[src/rtl/traffic_pkg.sv]
// traffic_pkg: lamp codes, phases and fault codes shared by the controller and the checker
package traffic_pkg;
  localparam logic [2:0] GREEN = 3'b101;
  localparam logic [2:0] YELLOW = 3'b001;
  localparam logic [2:0] RED = 3'b011;
  localparam logic [2:0] LAMP_G = 3'b001;
  localparam logic [2:0] LAMP_Y = 3'b010;
  localparam logic [2:0] LAMP_R = 3'b100;
  typedef enum logic [1:0] {PH_RED, PH_GREEN, PH_YELLOW} phase_t;
  typedef enum logic [2:0] {FC_NONE, FC_INVALID, FC_CONFLICT, FC_SEQ, FC_YELLOW} fault_code_t;
endpackage

[src/rtl/traffic_phase_tracker.sv]
// traffic_phase_tracker: per-direction decode, phase order check and yellow duration timer
module traffic_phase_tracker
  import traffic_pkg::*;
#(
  parameter int YELLOW_MIN = 5,
  parameter int YELLOW_MAX = 5
) (
  input  logic       clk,
  input  logic       reset_n,
  input  logic       clr,
  input  logic [2:0] code,
  input  logic       prev_valid,
  output logic [2:0] lamp,
  output logic       is_red,
  output logic       invalid,
  output logic       seq_err,
  output logic       yellow_err,
  output logic       r2g
);
  localparam int TW = $clog2(YELLOW_MAX + 2);
  phase_t r_phase, w_phase;
  logic [TW-1:0] r_ycnt, w_ycnt;
  logic w_yel, w_chk;
  always_comb begin
    invalid = code != GREEN && code != YELLOW && code != RED;
    w_phase = code == GREEN ? PH_GREEN : code == YELLOW ? PH_YELLOW : PH_RED;
    lamp = invalid ? LAMP_R : w_phase == PH_GREEN ? LAMP_G : w_phase == PH_YELLOW ? LAMP_Y : LAMP_R;
    is_red = !invalid && w_phase == PH_RED;
    w_yel = !invalid && w_phase == PH_YELLOW;
    w_ycnt = r_ycnt == TW'(YELLOW_MAX + 1) ? r_ycnt : r_ycnt + 1'b1;
    // order and short-yellow checks need a trusted previous phase
    w_chk = prev_valid && !invalid;
    seq_err = w_chk && ((r_phase == PH_GREEN && w_phase == PH_RED) ||
                        (r_phase == PH_YELLOW && w_phase == PH_GREEN) ||
                        (r_phase == PH_RED && w_phase == PH_YELLOW));
    yellow_err = (w_yel && w_ycnt > TW'(YELLOW_MAX)) ||
                 (w_chk && r_phase == PH_YELLOW && !w_yel && r_ycnt < TW'(YELLOW_MIN));
    r2g = w_chk && r_phase == PH_RED && w_phase == PH_GREEN;
  end
  always_ff @(posedge clk) begin
    if (!reset_n) begin
      r_phase <= PH_RED;
      r_ycnt <= '0;
    end else begin
      if (!invalid) r_phase <= w_phase;
      r_ycnt <= (clr || !w_yel) ? '0 : w_ycnt;
    end
  end
endmodule

[config.mk]
export PLATFORM = ihp-sg13g2
export DESIGN_NAME = traffic_phase_tracker
export DESIGN_NICKNAME = d
export VERILOG_FILES = /design/src/rtl/traffic_pkg.sv /design/src/rtl/traffic_phase_tracker.sv
export SDC_FILE = /design/constraint.sdc
export NUM_CORES = 1
export LEC_CHECK = 0
export ABC_AREA = 1
export BUFFER_PORTS_ARGS = -buffer_cell sg13g2_buf_2
export CAP_MARGIN = 20
export CORE_AREA = 18 18 81 84
export CTS_CLUSTER_SIZE = 7
export DETAILED_ROUTE_END_ITERATION = 7
export DIE_AREA = 0 0 99 102
export GPL_TIMING_DRIVEN = 0
export PLACE_DENSITY = 0.39
export SYNTH_ARGS = -nofsm -noshare
export SYNTH_HDL_FRONTEND = slang
export SYNTH_SLANG_ARGS = --single-unit
[constraint.sdc]
create_clock -name clk -period 0.92 [get_ports clk]
set_clock_uncertainty 0.2 [all_clocks]
set_input_delay 0 -clock clk [delete_from_list [all_inputs] [get_ports clk]]
set_output_delay 0 -clock clk [all_outputs]
set_load 0.02 [all_outputs]
# After elaboration in Yosys (flattened, before gate mapping)
# Cells that the tools add are included.
[classes]
bitwise_logic = 1
magnitude_cmp = 2
n_mux = 6
n_reduce_logical = 24
addsub = 1
eq_ne = 10
[op_table]
columns = ["cell", "n"]
rows = [
  ["1-bit logical AND", 15],
  ["3-bit two-way mux", 4],
  ["3-bit equality test (second input constant)", 2],
  ["2-bit by 1-bit equality test with 1-bit output (second input constant)", 2],
  ["2-bit equality test (second input constant)", 2],
  ["2-bit zero test", 2],
  ["1-bit logical OR", 4],
  ["2-bit two-way mux", 2],
  ["3-bit by 1-bit adder with 3-bit output (second input constant)", 1],
  ["3-bit by 1-bit equality test with 1-bit output (second input constant)", 1],
  ["3-bit greater-than comparator (second input constant)", 1],
  ["3-bit < comparator (second input constant)", 1],
  ["3-bit by 1-bit != test with 1-bit output (second input constant)", 1],
  ["3-bit by 2-bit != test with 1-bit output (second input constant)", 1],
  ["3-bit != test (second input constant)", 1],
  ["1-bit zero test", 2],
  ["2-bit OR reduction", 1],
  ["1-bit inverter", 1],
]
[word_totals]
word_cells = 46
reg_bits = 5
inputBits = 7

# Logic depth before layout (Yosys ltp)
# Gate-level depths: netlist (run 1).
[logic_depth]
depth_word = 9
depth_mapped = 7
mapped_depth_nobuf = 7

# Least setup slack after synthesis (run 1)
# Ideal clock, no wire load.
[synth_timing]
kind = "input port to output port"
startpoint = "in code[1]"
endpoint = "out r2g"
path_stages = 5
slack_ps = 43
arrival_ps = 677
required_time_ps = 720
path_cell_list = "inv_4 > nand2_2 > nor2_1 > nand2_1 > nor3_1"
[synth_between]
elab_chain_cells = 7
word_cells_on_any_way = 14
cone_classes = "eq/ne: 6; mux: 2; reduce/logical: 6"
[synth_rtl]
columns = ["element", "line", "rtl"]
rows = [
  ["start: declaration", "traffic_phase_tracker.sv:11", "input logic [2:0] code,"],
  ["branches (longest 6 deep; another with 3-bit by 1-bit equality test with 1-bit output)", "-", ""],
  ["1-bit logical AND *", "traffic_phase_tracker.sv:38", "r2g = w_chk && r_phase == PH_RED && w_phase == PH_GREEN;"],
  ["end: declaration", "traffic_phase_tracker.sv:18", "output logic r2g"],
]
# Mark *: on every way between the ends.

# Worst setup path in the final report (run 1)
[layout_timing]
startpoint = "reg r_phase[1]"
endpoint = "out yellow_err"
[layout_between]
elab_chain_cells = 5
[layout_rtl]
columns = ["element", "line", "rtl"]
rows = [
  ["start: declaration", "traffic_phase_tracker.sv:21", "phase_t r_phase, w_phase;"],
  ["start signal: assignment", "traffic_phase_tracker.sv:45", "if (!invalid) r_phase <= w_phase;"],
  ["2-bit equality test", "traffic_phase_tracker.sv:37", "(w_chk && r_phase == PH_YELLOW && !w_yel && r_ycnt < TW'(YELLOW_MIN));"],
  ["1-bit logical AND (3 in a row)", "traffic_phase_tracker.sv:37", ""],
  ["1-bit logical OR", "traffic_phase_tracker.sv:36", "yellow_err = (w_yel && w_ycnt > TW'(YELLOW_MAX)) ||"],
  ["end: declaration", "traffic_phase_tracker.sv:17", "output logic yellow_err,"],
]
# No other way between the ends.

==> results of run 1 <==
-- synthesized netlist by cell type --
library cell | n | area (µm²)
sg13g2_a21oi_1 | 3 | 27.2
sg13g2_xnor2_1 | 1 | 14.5
sg13g2_tiehi | 1 | 7.26
sg13g2_inv_1 | 11 | 59.9
sg13g2_nor2_1 | 8 | 58.1
sg13g2_nand3_1 | 2 | 18.1
sg13g2_nor2_2 | 1 | 10.9
sg13g2_nand2_2 | 1 | 10.9
sg13g2_nand2_1 | 10 | 72.6
sg13g2_dfrbpq_1 | 5 | 245
sg13g2_nor2b_1 | 2 | 18.1
sg13g2_nand4_1 | 2 | 21.8
sg13g2_nor3_1 | 4 | 36.3
sg13g2_inv_4 | 1 | 10.9
-- cells by family after synthesis --
kind of cell,count (synthesis),synth area share [%]
AOI/OAI and AO/OA,3,4.45
DFF,5,40.1
other,1,1.19
xor gates and xnor gates,1,2.37
buffers and inverters,12,11.6
and+or+nand+nor,30,40.4
-- cell type report --
class,count,area (µm²),area share (%)
Clock buffer,3,27.2,3.09
Clock inverter,1,5.44,0.617
Inverter,12,78.0,8.85
Multi-Input combinational cell,34,314,35.6
Sequential cell,5,250,28.4
Tie cell,5,36.3,4.12
Timing Repair Buffer,18,171,19.3
-- worst paths after layout --
check               end  cells after the start
max reg2reg   r_ycnt[0]                      6
min reg2reg   r_ycnt[0]                      2
min          r_phase[1]                      4
max          yellow_err                      5
-- critical path, stage by stage (launching register included) --
cell,delay (ns)
sg13g2_dfrbpq_2,0.19
sg13g2_nor2b_2,0.11
sg13g2_nor2b_2,0.11
sg13g2_nand2_1,0.05
sg13g2_nand2_1,0.04
sg13g2_buf_2,0.10
-- layer usage --
layer / wire length [µm] / part of all wire (%) / up-vias / GRT usage [%]
Metal1: - / - / 207 / -
Metal2: 688 / 50 / 144 / 4.65
Metal3: 675 / 50 / 0 / 3.72
Metal4: 0 / 0 / 0 / 0
Metal5: 0 / 0 / - / 0
-- metrics by stage --
stage	setup TNS, ns	area [µm²]	power (µW)
detailed placement	0	767	360
global route	-0.136	882	515
floorplan	0	640	334
global placement	0	767	359
finish	-0.0228	882	492
CTS	-0.0402	876	493
-- sequential cells by signal, summed over array words and instances, names as in the netlist --
signal   count
r_ycnt       3
r_phase      2
-- power by group --
group          internal [µW]  total [µW]  switching, µW
clock                   67.3         128           60.2
combinational           26.1        61.7           35.5
sequential               300         302           2.25
-- timing repair --
item	CTS	global route
resized for setup	8	5
setup buffers	3	1
pin swaps	4	6
endpoints found under the setup margin	2	4
endpoints found under the hold margin	5	3
-- layout by cell type, fill, tap and decap left out, types with 2 or more instances in the layout --
master	netlist	routed
sg13g2_inv_1	11	8
sg13g2_tiehi	1	5
sg13g2_buf_1	0	4
sg13g2_nand2_2	1	2
sg13g2_buf_2	0	15
sg13g2_dfrbpq_2	0	3
sg13g2_nor2_2	1	3
sg13g2_dfrbpq_1	5	2
sg13g2_nand3_1	2	2
sg13g2_nor3_1	4	3
sg13g2_dlygate4sd3_1	0	2
sg13g2_nor2b_2	0	2
sg13g2_a21oi_1	3	3
sg13g2_nor2_1	8	6
sg13g2_nand4_1	2	2
sg13g2_nand2_1	10	9
sg13g2_inv_2	0	4
==> summary.md, run 1 <==
| Metric | Value |
|---|---|
| Outcome | `finished, violations left` |
| Violations in the final reports | `hold timing, setup timing` |
| Number of vias in the routed layout | `351` |
| Number of distinct library cells after synthesis | `14` |
| Data arrival time of the critical path | `0.74 ns` |
| Max-fanout violation count | `0` |
| Final worst hold slack | `-0.0906 ns` |
| Congestion Overflow GR | `0` |
| Setup repair after global routing missed its margin | `yes` |
| Power per standard cell area | `558 mW/mm²` |
| Sequential element share of the synthesized area | `40.1%` |
| Crit Reg-Reg Startpoint | `r_ycnt[0]` |
| Total number of nets in the final design | `86` |
| Maximum fanout along the worst path | `2` |
| Detail-routed via count per cell | `4.50` |
| Clock-pin transition on the worst setup and hold timing paths | `0.04 ns` |
| Die width | `99 µm` |
| Setup ws final | `-0.0196 ns` |
| Initial core utilization | `15.2%` |
| Post-cts hold buffer count | `2` |
| MaxCap Viol Count | `0` |
| Final-report setup violation count | `2` |
| Post-synthesis area per instance | `11.8 µm²` |
| Maximum number of pins on one net before global-route repair | `6` |
| Global router's overall resource usage | `2.08%` |
| Core Rows | `17` |
| Die extent in y | `102 µm` |
| Number of antenna violations at the first check in global routing | `0` |
| Number of cells after detailed placement | `70` |
| Post-synthesis register bit count | `5` |
| Fraction of layout instances using a drive strength above 1 | `39.7%` |
| Drt initial violations | `17` |
| Post-route fraction of the period consumed by the critical path | `102%` |
| Worst Max-Slew Pin Slew | `0.157 ns` |
| Final Max Tran Viols | `0` |
| Final cell utilization of the core | `22.0%` |
| Post-synthesis cell count | `52` |
| Crit Path Category | `flip-flop to primary output` |
| Area of the mapped netlist | `611 µm²` |
| Count of unresolved DRC violations after routing | `0` |
| Worst vdd ir | `3010 µV` |
| Register-to-register setup slack | `0.09 ns` |
| Tapcells inserted | `0` |
| Sinks on the clock net | `5` |
| Number of buffers added on ports | `14` |
| Placer Congestion | `0.477` |
| Maximum clock path buffer count | `2` |
| Number of nets still failing antenna checks after routing | `0` |
| Final routed wire length divided by cell count | `17.5 µm` |
| CTS Buf Count | `3` |
| Routed wire length | `1.36 mm` |
| Clock latency reported for the late side of the worst-skew pair | `0.15 ns` |
| Total die area | `0.0101 mm²` |
| Hold WC Path Type | `input port to flip-flop` |
| Clock tree from TritonCTS | `done` |
| Crit path from | `r_phase[1]` |
| Leakage | `0.197 µW` |
| Upper clock frequency limit | `1060 MHz` |
| Critical Path End Type | `primary output` |
| Filler Cell Count | `300` |
| Minimum clock period | `0.940 ns` |
| Via count of the first global-routing pass | `398` |
| Relative max-transition margin | `93.8%` |
| DR pass1 iterations | `3` |
| Post-detailed-placement half-perimeter wirelength | `1.10 mm` |
| DP Worst Slack | `0.00369 ns` |
| Origin of the worst min-delay path | `code[2]` |
| Count of H-tree levels built during CTS | `1` |
| Total number of yosys warnings | `1` |
| Core box area | `0.00401 mm²` |
| Global-route wire length before repair | `2.15 mm` |
| Ports placed on the boundary | `15` |
| Layout Area Growth over Synthesis | `44.2%` |
| WP data required | `0.72 ns` |
| Count of inserted antenna diode cells | `0` |
| Element type at the critical path start | `flip-flop` |
| Post-route non-filler standard cell count | `78` |
| Number of endpoints with negative hold slack in the final report | `5` |
| Clk root buf | `sg13g2_buf_2` |
(Power assumes the default switching activity.)
==> run 2: changes to the inputs <==
Settings changed: ABC_AREA 1 to not set, PLACE_DENSITY 0.39 to 0.41.
==> run 2 against run 1 <==
Against the previous run: the run still ends with hold timing, setup timing unresolved; flip-flop and latch count unchanged; sequential power about the same; cell count decreased by 2.6%; area after synthesis increased by 8.0%; largest power group unchanged.
==> summary.md, run 2 <==
| Metric | Value |
|---|---|
| Global-route wire length before repair | `2.58 mm (+20%)` |
| DR pass1 iterations | `5 (+2)` |
| Post-synthesis area per instance | `13.8 µm² (+17%)` |
| Filler Cell Count | `302 (+0.67%)` |
| Layout Area Growth over Synthesis | `42.0%` |
| Synthesized-area fraction occupied by and/or/nand/nor cells | `39.8% (-0.52 points)` |
| Worst Max-Slew Pin Slew | `0.172 ns (+0.0155 ns)` |
| Maximum clock path buffer count | `2 (unchanged)` |
| Setup ws final | `-0.0300 ns (-0.0104 ns)` |
| Fraction of layout instances using a drive strength above 1 | `36.8% (-2.9 points)` |
| Detail-routed via count per cell | `5.14 (+14%)` |
| CTS Buf Count | `3 (unchanged)` |
| Switching Fraction | `20.2% (+0.28 points)` |
| Net load switching power | `103 µW (+4.6%)` |
| Global router's overall resource usage | `2.40% (+0.32 points)` |
| Data arrival time of the critical path | `0.75 ns (about the same)` |
| Outcome | `finished, violations left` |
| Routed wire length | `1.48 mm (+8.5%)` |
| Final Max Tran Viols | `0 (unchanged)` |
| Register with the most flip-flops | `r_ycnt` |
| Element type at the critical path start | `flip-flop` |
| Total number of yosys warnings | `1 (unchanged)` |
| Ports placed on the boundary | `15 (unchanged)` |
| Clock tree from TritonCTS | `done` |
| Hold WC Path Type | `input port to flip-flop` |
| Routed wire length on Metal4 | `12 µm (+12 µm)` |
| Number of distinct library cells after synthesis | `20 (+6)` |
| Maximum number of pins on one net before global-route repair | `8 (+2)` |
| Drt initial violations | `18 (+1)` |
| Wire length on Metal3 | `733 µm (+8.6%)` |
| Most common cell after layout, fill and taps aside | `sg13g2_buf_2` |
| Post-synthesis register bit count | `5 (unchanged)` |
| Post-cts hold buffer count | `1 (-1)` |
| Synth top cells by count | `sg13g2_inv_1 (6), sg13g2_dfrbpq_1 (5), sg13g2_nor2b_1 (5)` |
| Most repeated cell in the gate-level netlist after synthesis | `sg13g2_inv_1` |
| Biggest area contributors in the synthesized netlist | `sg13g2_dfrbpq_1 (37%), sg13g2_nor2b_1 (6.9%), sg13g2_nand4_1 (6.6%)` |
| Clock share of power | `24.8% (-1.2 points)` |
| Final routed wire length divided by cell count | `19.5 µm (+11%)` |
| Primary FF master, synth | `sg13g2_dfrbpq_1` |
| Core box area | `0.00401 mm² (unchanged)` |
| Upper clock frequency limit | `1050 MHz (-1.1%)` |
| Parity-gate share of the synthesized area counting xor and xnor cells | `8.79% (+6.4 points)` |
| Worst vdd ir | `3550 µV (+18%)` |
| Count of inserted antenna diode cells | `0 (unchanged)` |
| Post-route fraction of the period consumed by the critical path | `103% (+1.1 points)` |
| Post-detailed-placement half-perimeter wirelength | `1.19 mm (+7.7%)` |
| Number of nets still failing antenna checks after routing | `0 (unchanged)` |
| Number of cells after detailed placement | `66 (-5.7%)` |
| Number of vias in the routed layout | `391 (+11%)` |
| Tapcells inserted | `0 (unchanged)` |
| Max FFs per register | `3 (unchanged)` |
| Cell Int Power | `405 µW (+2.8%)` |
| Total die area | `0.0101 mm² (unchanged)` |
| MaxCap Viol Count | `0 (unchanged)` |
| Max-fanout violation count | `0 (unchanged)` |
| Number of endpoints with negative hold slack in the final report | `5 (unchanged)` |
| Post-synthesis cell count | `48 (-7.7%)` |
| Congestion Overflow GR | `0 (unchanged)` |
| WP data required | `0.72 ns (about the same)` |
| Area of the multi-input gates | `376 µm² (+20%)` |
| Register Area | `254 µm² (+1.4%)` |
| Clock latency reported for the late side of the worst-skew pair | `0.15 ns (about the same)` |
| Share of cell area taken by muxes after synthesis | `0% (unchanged)` |
| Die extent in y | `102 µm (unchanged)` |
| Flop pwr share | `60.0% (-1.5 points)` |
| Final-report setup violation count | `2 (unchanged)` |
| Total negative setup slack | `-0.0436 ns (-0.0208 ns)` |
| Final worst hold slack | `-0.169 ns (-0.0787 ns)` |
| Setup repair after global routing missed its margin | `yes` |
| Total number of nets in the final design | `84 (-2.3%)` |
| Clk root buf | `sg13g2_buf_2` |
| Sinks on the clock net | `5 (unchanged)` |
| Post-route non-filler standard cell count | `76 (-2.6%)` |
| Leading area contributor after synthesis | `sg13g2_dfrbpq_1` |
| Die width | `99 µm (unchanged)` |
| Commonest non-fill, non-tap cells in the layout | `sg13g2_buf_2 (17), sg13g2_inv_1 (7), sg13g2_dfrbpq_2 (5), sg13g2_tiehi (5)` |
| Routed length on Metal2 | `733 µm (+6.5%)` |
| Area of the mapped netlist | `660 µm² (+8.0%)` |
| Number of antenna violations at the first check in global routing | `0 (unchanged)` |
| Count of unresolved DRC violations after routing | `0 (unchanged)` |
| Crit Path Category | `flip-flop to primary output` |
| Leakage | `0.193 µW (-2.1%)` |
| Minimum clock period | `0.950 ns (+0.0104 ns)` |
| Largest regs | `r_ycnt (3), r_phase (2)` |
| Sequential element share of the synthesized area | `37.1% (-3.0 points)` |
| Core Rows | `17 (unchanged)` |
| Count of H-tree levels built during CTS | `1 (unchanged)` |
| Violations in the final reports | `hold timing, setup timing` |
| Total power of the final layout | `507 µW (+3.1%)` |
| Placer Congestion | `0.495 (+3.8%)` |
| Relative max-transition margin | `93.1% (-0.62 points)` |
| Synth top area share | `37.1% (-3.0 points)` |
| Maximum fanout along the worst path | `6 (+4)` |
| Initial core utilization | `16.5% (+1.2 points)` |
| Critical Path End Type | `primary output` |
| Clock-pin transition on the worst setup and hold timing paths | `0.04 ns (about the same)` |
| Part of the power in combinational logic | `15.2% (+2.7 points)` |
| Power per standard cell area | `541 mW/mm² (-3.1%)` |
| Synthesized-area fraction occupied by ao, oa, aoi and oai cells | `6.59% (+2.1 points)` |
| Combinational family with the most area after synthesis | `simple AND/OR/NAND/NOR gates` |
| Number of buffers added on ports | `14 (unchanged)` |
| DP Worst Slack | `0.0290 ns (+0.0253 ns)` |
| Via count of the first global-routing pass | `423 (+6.3%)` |
[run 2: what timing repair did]
item,4_1_cts,5_1_grt
endpoints found under the hold margin,5,5
setup buffers,5,0
pin swaps,4,2
resized for setup,6,1
setup endpoints to repair,3,6
[run 2: power groups by stage]
stage / Sequential (µW) / Combinational (µW) / Clock (µW)
5_1_grt: 304 / 86.8 / 144
3_3_place_gp: 306 / 67.6 / 0
2_1_floorplan: 305 / 39.2 / 0
4_1_cts: 303 / 77.8 / 133
3_5_place_dp: 306 / 68.1 / 0
6_report: 304 / 77.0 / 126
[run 2: final timing paths]
kind                    from          to  slack [ns]  cells past startpoint
hold / removal       code[0]  r_phase[0]       -0.17                      2
hold reg to reg   r_phase[0]  r_phase[0]        0.13                      2
setup reg to reg   r_ycnt[0]   r_ycnt[2]        0.07                      4
setup / recovery   r_ycnt[1]  yellow_err       -0.03                      4
[run 2: kinds of logic (layout without fill, tap and decap cells)]
| group | count (synthesis) | count (layout) |
|---|---|---|
| other | 1 | 5 |
| AO/OA/AOI/OAI | 4 | 4 |
| XOR/XNOR | 4 | 4 |
| AND/OR/NAND/NOR | 27 | 27 |
| flip-flops | 5 | 5 |
| buffers and inverters | 7 | 31 |
[run 2: cell type report]
class,instances,share of cell area [%]
multi-input cells,35,40.0
clock inverters,1,0.580
flip-flops and latches,5,27.1
tie cells,5,3.87
clock buffers,3,2.90
repair buffers,20,20.9
inverters,7,4.64
[run 2: critical path, stage by stage (launching register included)]
cell and delay [ns]:
sg13g2_dfrbpq_2 0.22, sg13g2_nand2_1 0.06, sg13g2_or4_1 0.17, sg13g2_nand4_1 0.05
sg13g2_buf_2 0.11
[run 2: through the flow]
step | util [%] | hold slack (ns) | area, µm²
after detailed placement | 20.4 | -0.0148 | 816
after CTS | 23.3 | -0.175 | 936
final | 23.4 | -0.169 | 938
after floorplan | - | -0.115 | 689
after global routing | 23.4 | -0.168 | 938
after global placement | 20.4 | -0.0137 | 816
[run 2: layer usage]
metal	track usage (%)	vias to the layer above	part of all wire, %
Metal2	5.69	171	50
Metal4	0	0	0.81
Metal5	0	-	0
Metal3	4.05	4	50
Metal1	-	216	-
==> run 3: changes to the inputs <==
Settings changed: SKIP_CTS_REPAIR_TIMING set to 1.
==> run 3 against run 2 <==
Against the previous run: the flow still finishes with violations (hold timing, setup timing); clock power about the same; sequential power about the same; first-iteration DRC count is 5.6% lower; non-clock buffer count shrank 2; final area decreased by 3.5%; via count down 1.8%; count of clock-buffer cells in the layout is the same; combinational power shrank 3.8%; critical path depth up 1; wire length down 2.8%; global-route usage down 0.10 points; flip-flop and latch count stayed put; largest cell class unchanged.
==> summary.md, run 3 (synthesized netlist as in run 2, its figures left out) <==
| Metric | Value |
|---|---|
| Relative max-transition margin | `93.3% (+0.12 points)` |
| DR pass1 iterations | `3 (-2)` |
| Origin of the worst min-delay path | `code[0]` |
| Post-detailed-placement half-perimeter wirelength | `1.19 mm (unchanged)` |
| Slowest-stage cell, CP | `sg13g2_dlygate4sd3_1` |
| Crit path buffers/inverters | `3 (+2)` |
| Clock tree from TritonCTS | `done` |
| Worst vdd ir | `3820 µV (+7.4%)` |
| Crit Reg-Reg Startpoint | `r_ycnt[0]` |
| Detail-routed via count per cell | `5.19 (+0.86%)` |
| Hold WC Path Type | `input port to flip-flop` |
| Number of nets still failing antenna checks after routing | `0 (unchanged)` |
| Register with the most flip-flops | `r_ycnt` |
| Clock latency reported for the late side of the worst-skew pair | `0.15 ns (about the same)` |
| Layout Area Growth over Synthesis | `37.1%` |
| Setup repair after global routing missed its margin | `yes` |
| CP max stage delay | `0.41 ns (+0.19 ns)` |
| Clock-pin transition on the worst setup and hold timing paths | `0.04 ns (about the same)` |
| Final cell utilization of the core | `22.6% (-0.81 points)` |
| Register-to-register setup slack | `0.10 ns (+0.03 ns)` |
| Number of endpoints with negative hold slack in the final report | `5 (unchanged)` |
| Number of antenna violations at the first check in global routing | `0 (unchanged)` |
| MaxCap Viol Count | `0 (unchanged)` |
| Number of cells after detailed placement | `66 (unchanged)` |
| Minimum clock period | `0.983 ns (+0.0329 ns)` |
| Cells traversed along the worst timing path | `buf_2, inv_1, dlygate4sd3_1, nor4_2, and2_1` |
| Placer Congestion | `0.495 (unchanged)` |
| Global-route wire length before repair | `2.46 mm (-4.7%)` |
| Max FFs per register | `3 (unchanged)` |
| Fraction of layout instances using a drive strength above 1 | `37.8% (+1.0 points)` |
| Maximum number of pins on one net before global-route repair | `8 (unchanged)` |
| Final Max Tran Viols | `0 (unchanged)` |
| Number of cells on the worst hold path | `2 (unchanged)` |
| Filler Cell Count | `303 (+0.33%)` |
| Ports placed on the boundary | `15 (unchanged)` |
| Most common cell after layout, fill and taps aside | `sg13g2_buf_2` |
| Final worst hold slack | `-0.170 ns (-0.000336 ns)` |
| Total die area | `0.0101 mm² (unchanged)` |
| Commonest non-fill, non-tap cells in the layout | `sg13g2_buf_2 (18), sg13g2_inv_1 (7), sg13g2_dfrbpq_2 (5), sg13g2_tiehi (5)` |
| Critical Path End Type | `flip-flop` |
| Tapcells inserted | `0 (unchanged)` |
| Sinks on the clock net | `5 (unchanged)` |
| CTS Buf Count | `3 (unchanged)` |
| Top cell family by delay on the critical path | `buffers and inverters` |
| Depth of the most critical reg-to-reg path | `3 (-1)` |
| Power per standard cell area | `559 mW/mm² (+3.3%)` |
| Upper clock frequency limit | `1020 MHz (-3.3%)` |
| Hold Path Sink | `r_phase[0]` |
| Setup ws final | `-0.0629 ns (-0.0329 ns)` |
| Clk root buf | `sg13g2_buf_2` |
| Outcome | `finished, violations left` |
| Die width | `99 µm (unchanged)` |
| Element type at the critical path start | `input port` |
| Core box area | `0.00401 mm² (unchanged)` |
| Post-route non-filler standard cell count | `74 (-2.6%)` |
| Number of vias in the routed layout | `384 (-1.8%)` |
| Largest regs | `r_ycnt (3), r_phase (2)` |
| Post-route fraction of the period consumed by the critical path | `107% (+3.6 points)` |
| Routed wire length | `1.44 mm (-2.8%)` |
| Die extent in y | `102 µm (unchanged)` |
| Leakage | `0.194 µW (+0.81%)` |
| Drt initial violations | `17 (-1)` |
| Violations in the final reports | `hold timing, setup timing` |
| Number of buffers added on ports | `14 (unchanged)` |
| Count of H-tree levels built during CTS | `1 (unchanged)` |
| Endpoint of the worst register-to-register path | `r_ycnt[1]` |
| WP data required | `0.74 ns (+0.02 ns)` |
| Crit Path Category | `input port to flip-flop` |
| Final-report setup violation count | `5 (+3)` |
| Maximum fanout along the worst path | `3 (-3)` |
| Worst Max-Slew Pin Slew | `0.169 ns (-0.00306 ns)` |
| Count of unresolved DRC violations after routing | `0 (unchanged)` |
| Maximum clock path buffer count | `2 (unchanged)` |
| Max-fanout violation count | `0 (unchanged)` |
| Data arrival time of the critical path | `0.81 ns (+0.06 ns)` |
| Initial core utilization | `16.5% (unchanged)` |
| Global router's overall resource usage | `2.29% (-0.10 points)` |
| Total number of nets in the final design | `82 (-2.4%)` |
| Final routed wire length divided by cell count | `19.4 µm (-0.21%)` |
| Count of inserted antenna diode cells | `0 (unchanged)` |
| Congestion Overflow GR | `0 (unchanged)` |
| Core Rows | `17 (unchanged)` |
| Via count of the first global-routing pass | `411 (-2.8%)` |
run 3: cell types whose count changed in the layout (fill, tap and decap cells not counted), sizes merged:
cell	delta
buf	-2
run 3: area by class of cell:
cell class / count / area [µm²] / area share [%]
Clock buffer: 3 / 27.2 / 3.01
Clock inverter: 1 / 5.44 / 0.601
Inverter: 7 / 43.5 / 4.81
Multi-Input combinational cell: 35 / 372 / 41.1
Sequential cell: 5 / 254 / 28.1
Tie cell: 5 / 36.3 / 4.01
Timing Repair Buffer: 18 / 167 / 18.4
run 3: per-stage QoR:
stage	total power [µW]	setup slack [ns]	instance area (µm²)	TNS [ns]
after floorplan	345	0.161	689	0
after detailed placement	374	0.0290	816	0
after global placement	374	0.0385	816	0
after global routing	534	-0.126	905	-0.628
after CTS	503	-0.141	849	-0.195
final	506	-0.0629	905	-0.248
run 3: worst max path at each step:
stage / to / depth (start not counted) / slack [ns] / from
2_1_floorplan: r_ycnt[2] / 3 / 0.16 / r_ycnt[1]
3_3_place_gp: yellow_err / 4 / 0.04 / r_phase[1]
3_5_place_dp: r_ycnt[1] / 5 / 0.03 / code[0]
4_1_cts: yellow_err / 4 / -0.14 / r_phase[1]
5_1_grt: yellow_err / 4 / -0.13 / r_phase[1]
6_report: r_ycnt[1] / 5 / -0.06 / reset_n
run 3: metal layers:
| layer | global-route usage, % | part of all wire [%] | routed length, µm | vias up |
|---|---|---|---|---|
| Metal3 | 3.94 | 51 | 737 | 4 |
| Metal5 | 0 | 0 | 0 | - |
| Metal2 | 5.36 | 48 | 688 | 170 |
| Metal1 | - | - | - | 210 |
| Metal4 | 0 | 0.84 | 12 | 0 |
run 3: where the power goes:
part	switching [µW]	internal (µW)	total (µW)
clock	59.5	67.3	127
combinational	40.6	33.4	74.1
sequential	3.07	302	305
run 3: worst register-to-register path, stage delays in order, from the launching register on:
cell and delay, ns:
sg13g2_dfrbpq_2 0.21, sg13g2_buf_1 0.09, sg13g2_xor2_1 0.11, sg13g2_and2_1 0.10
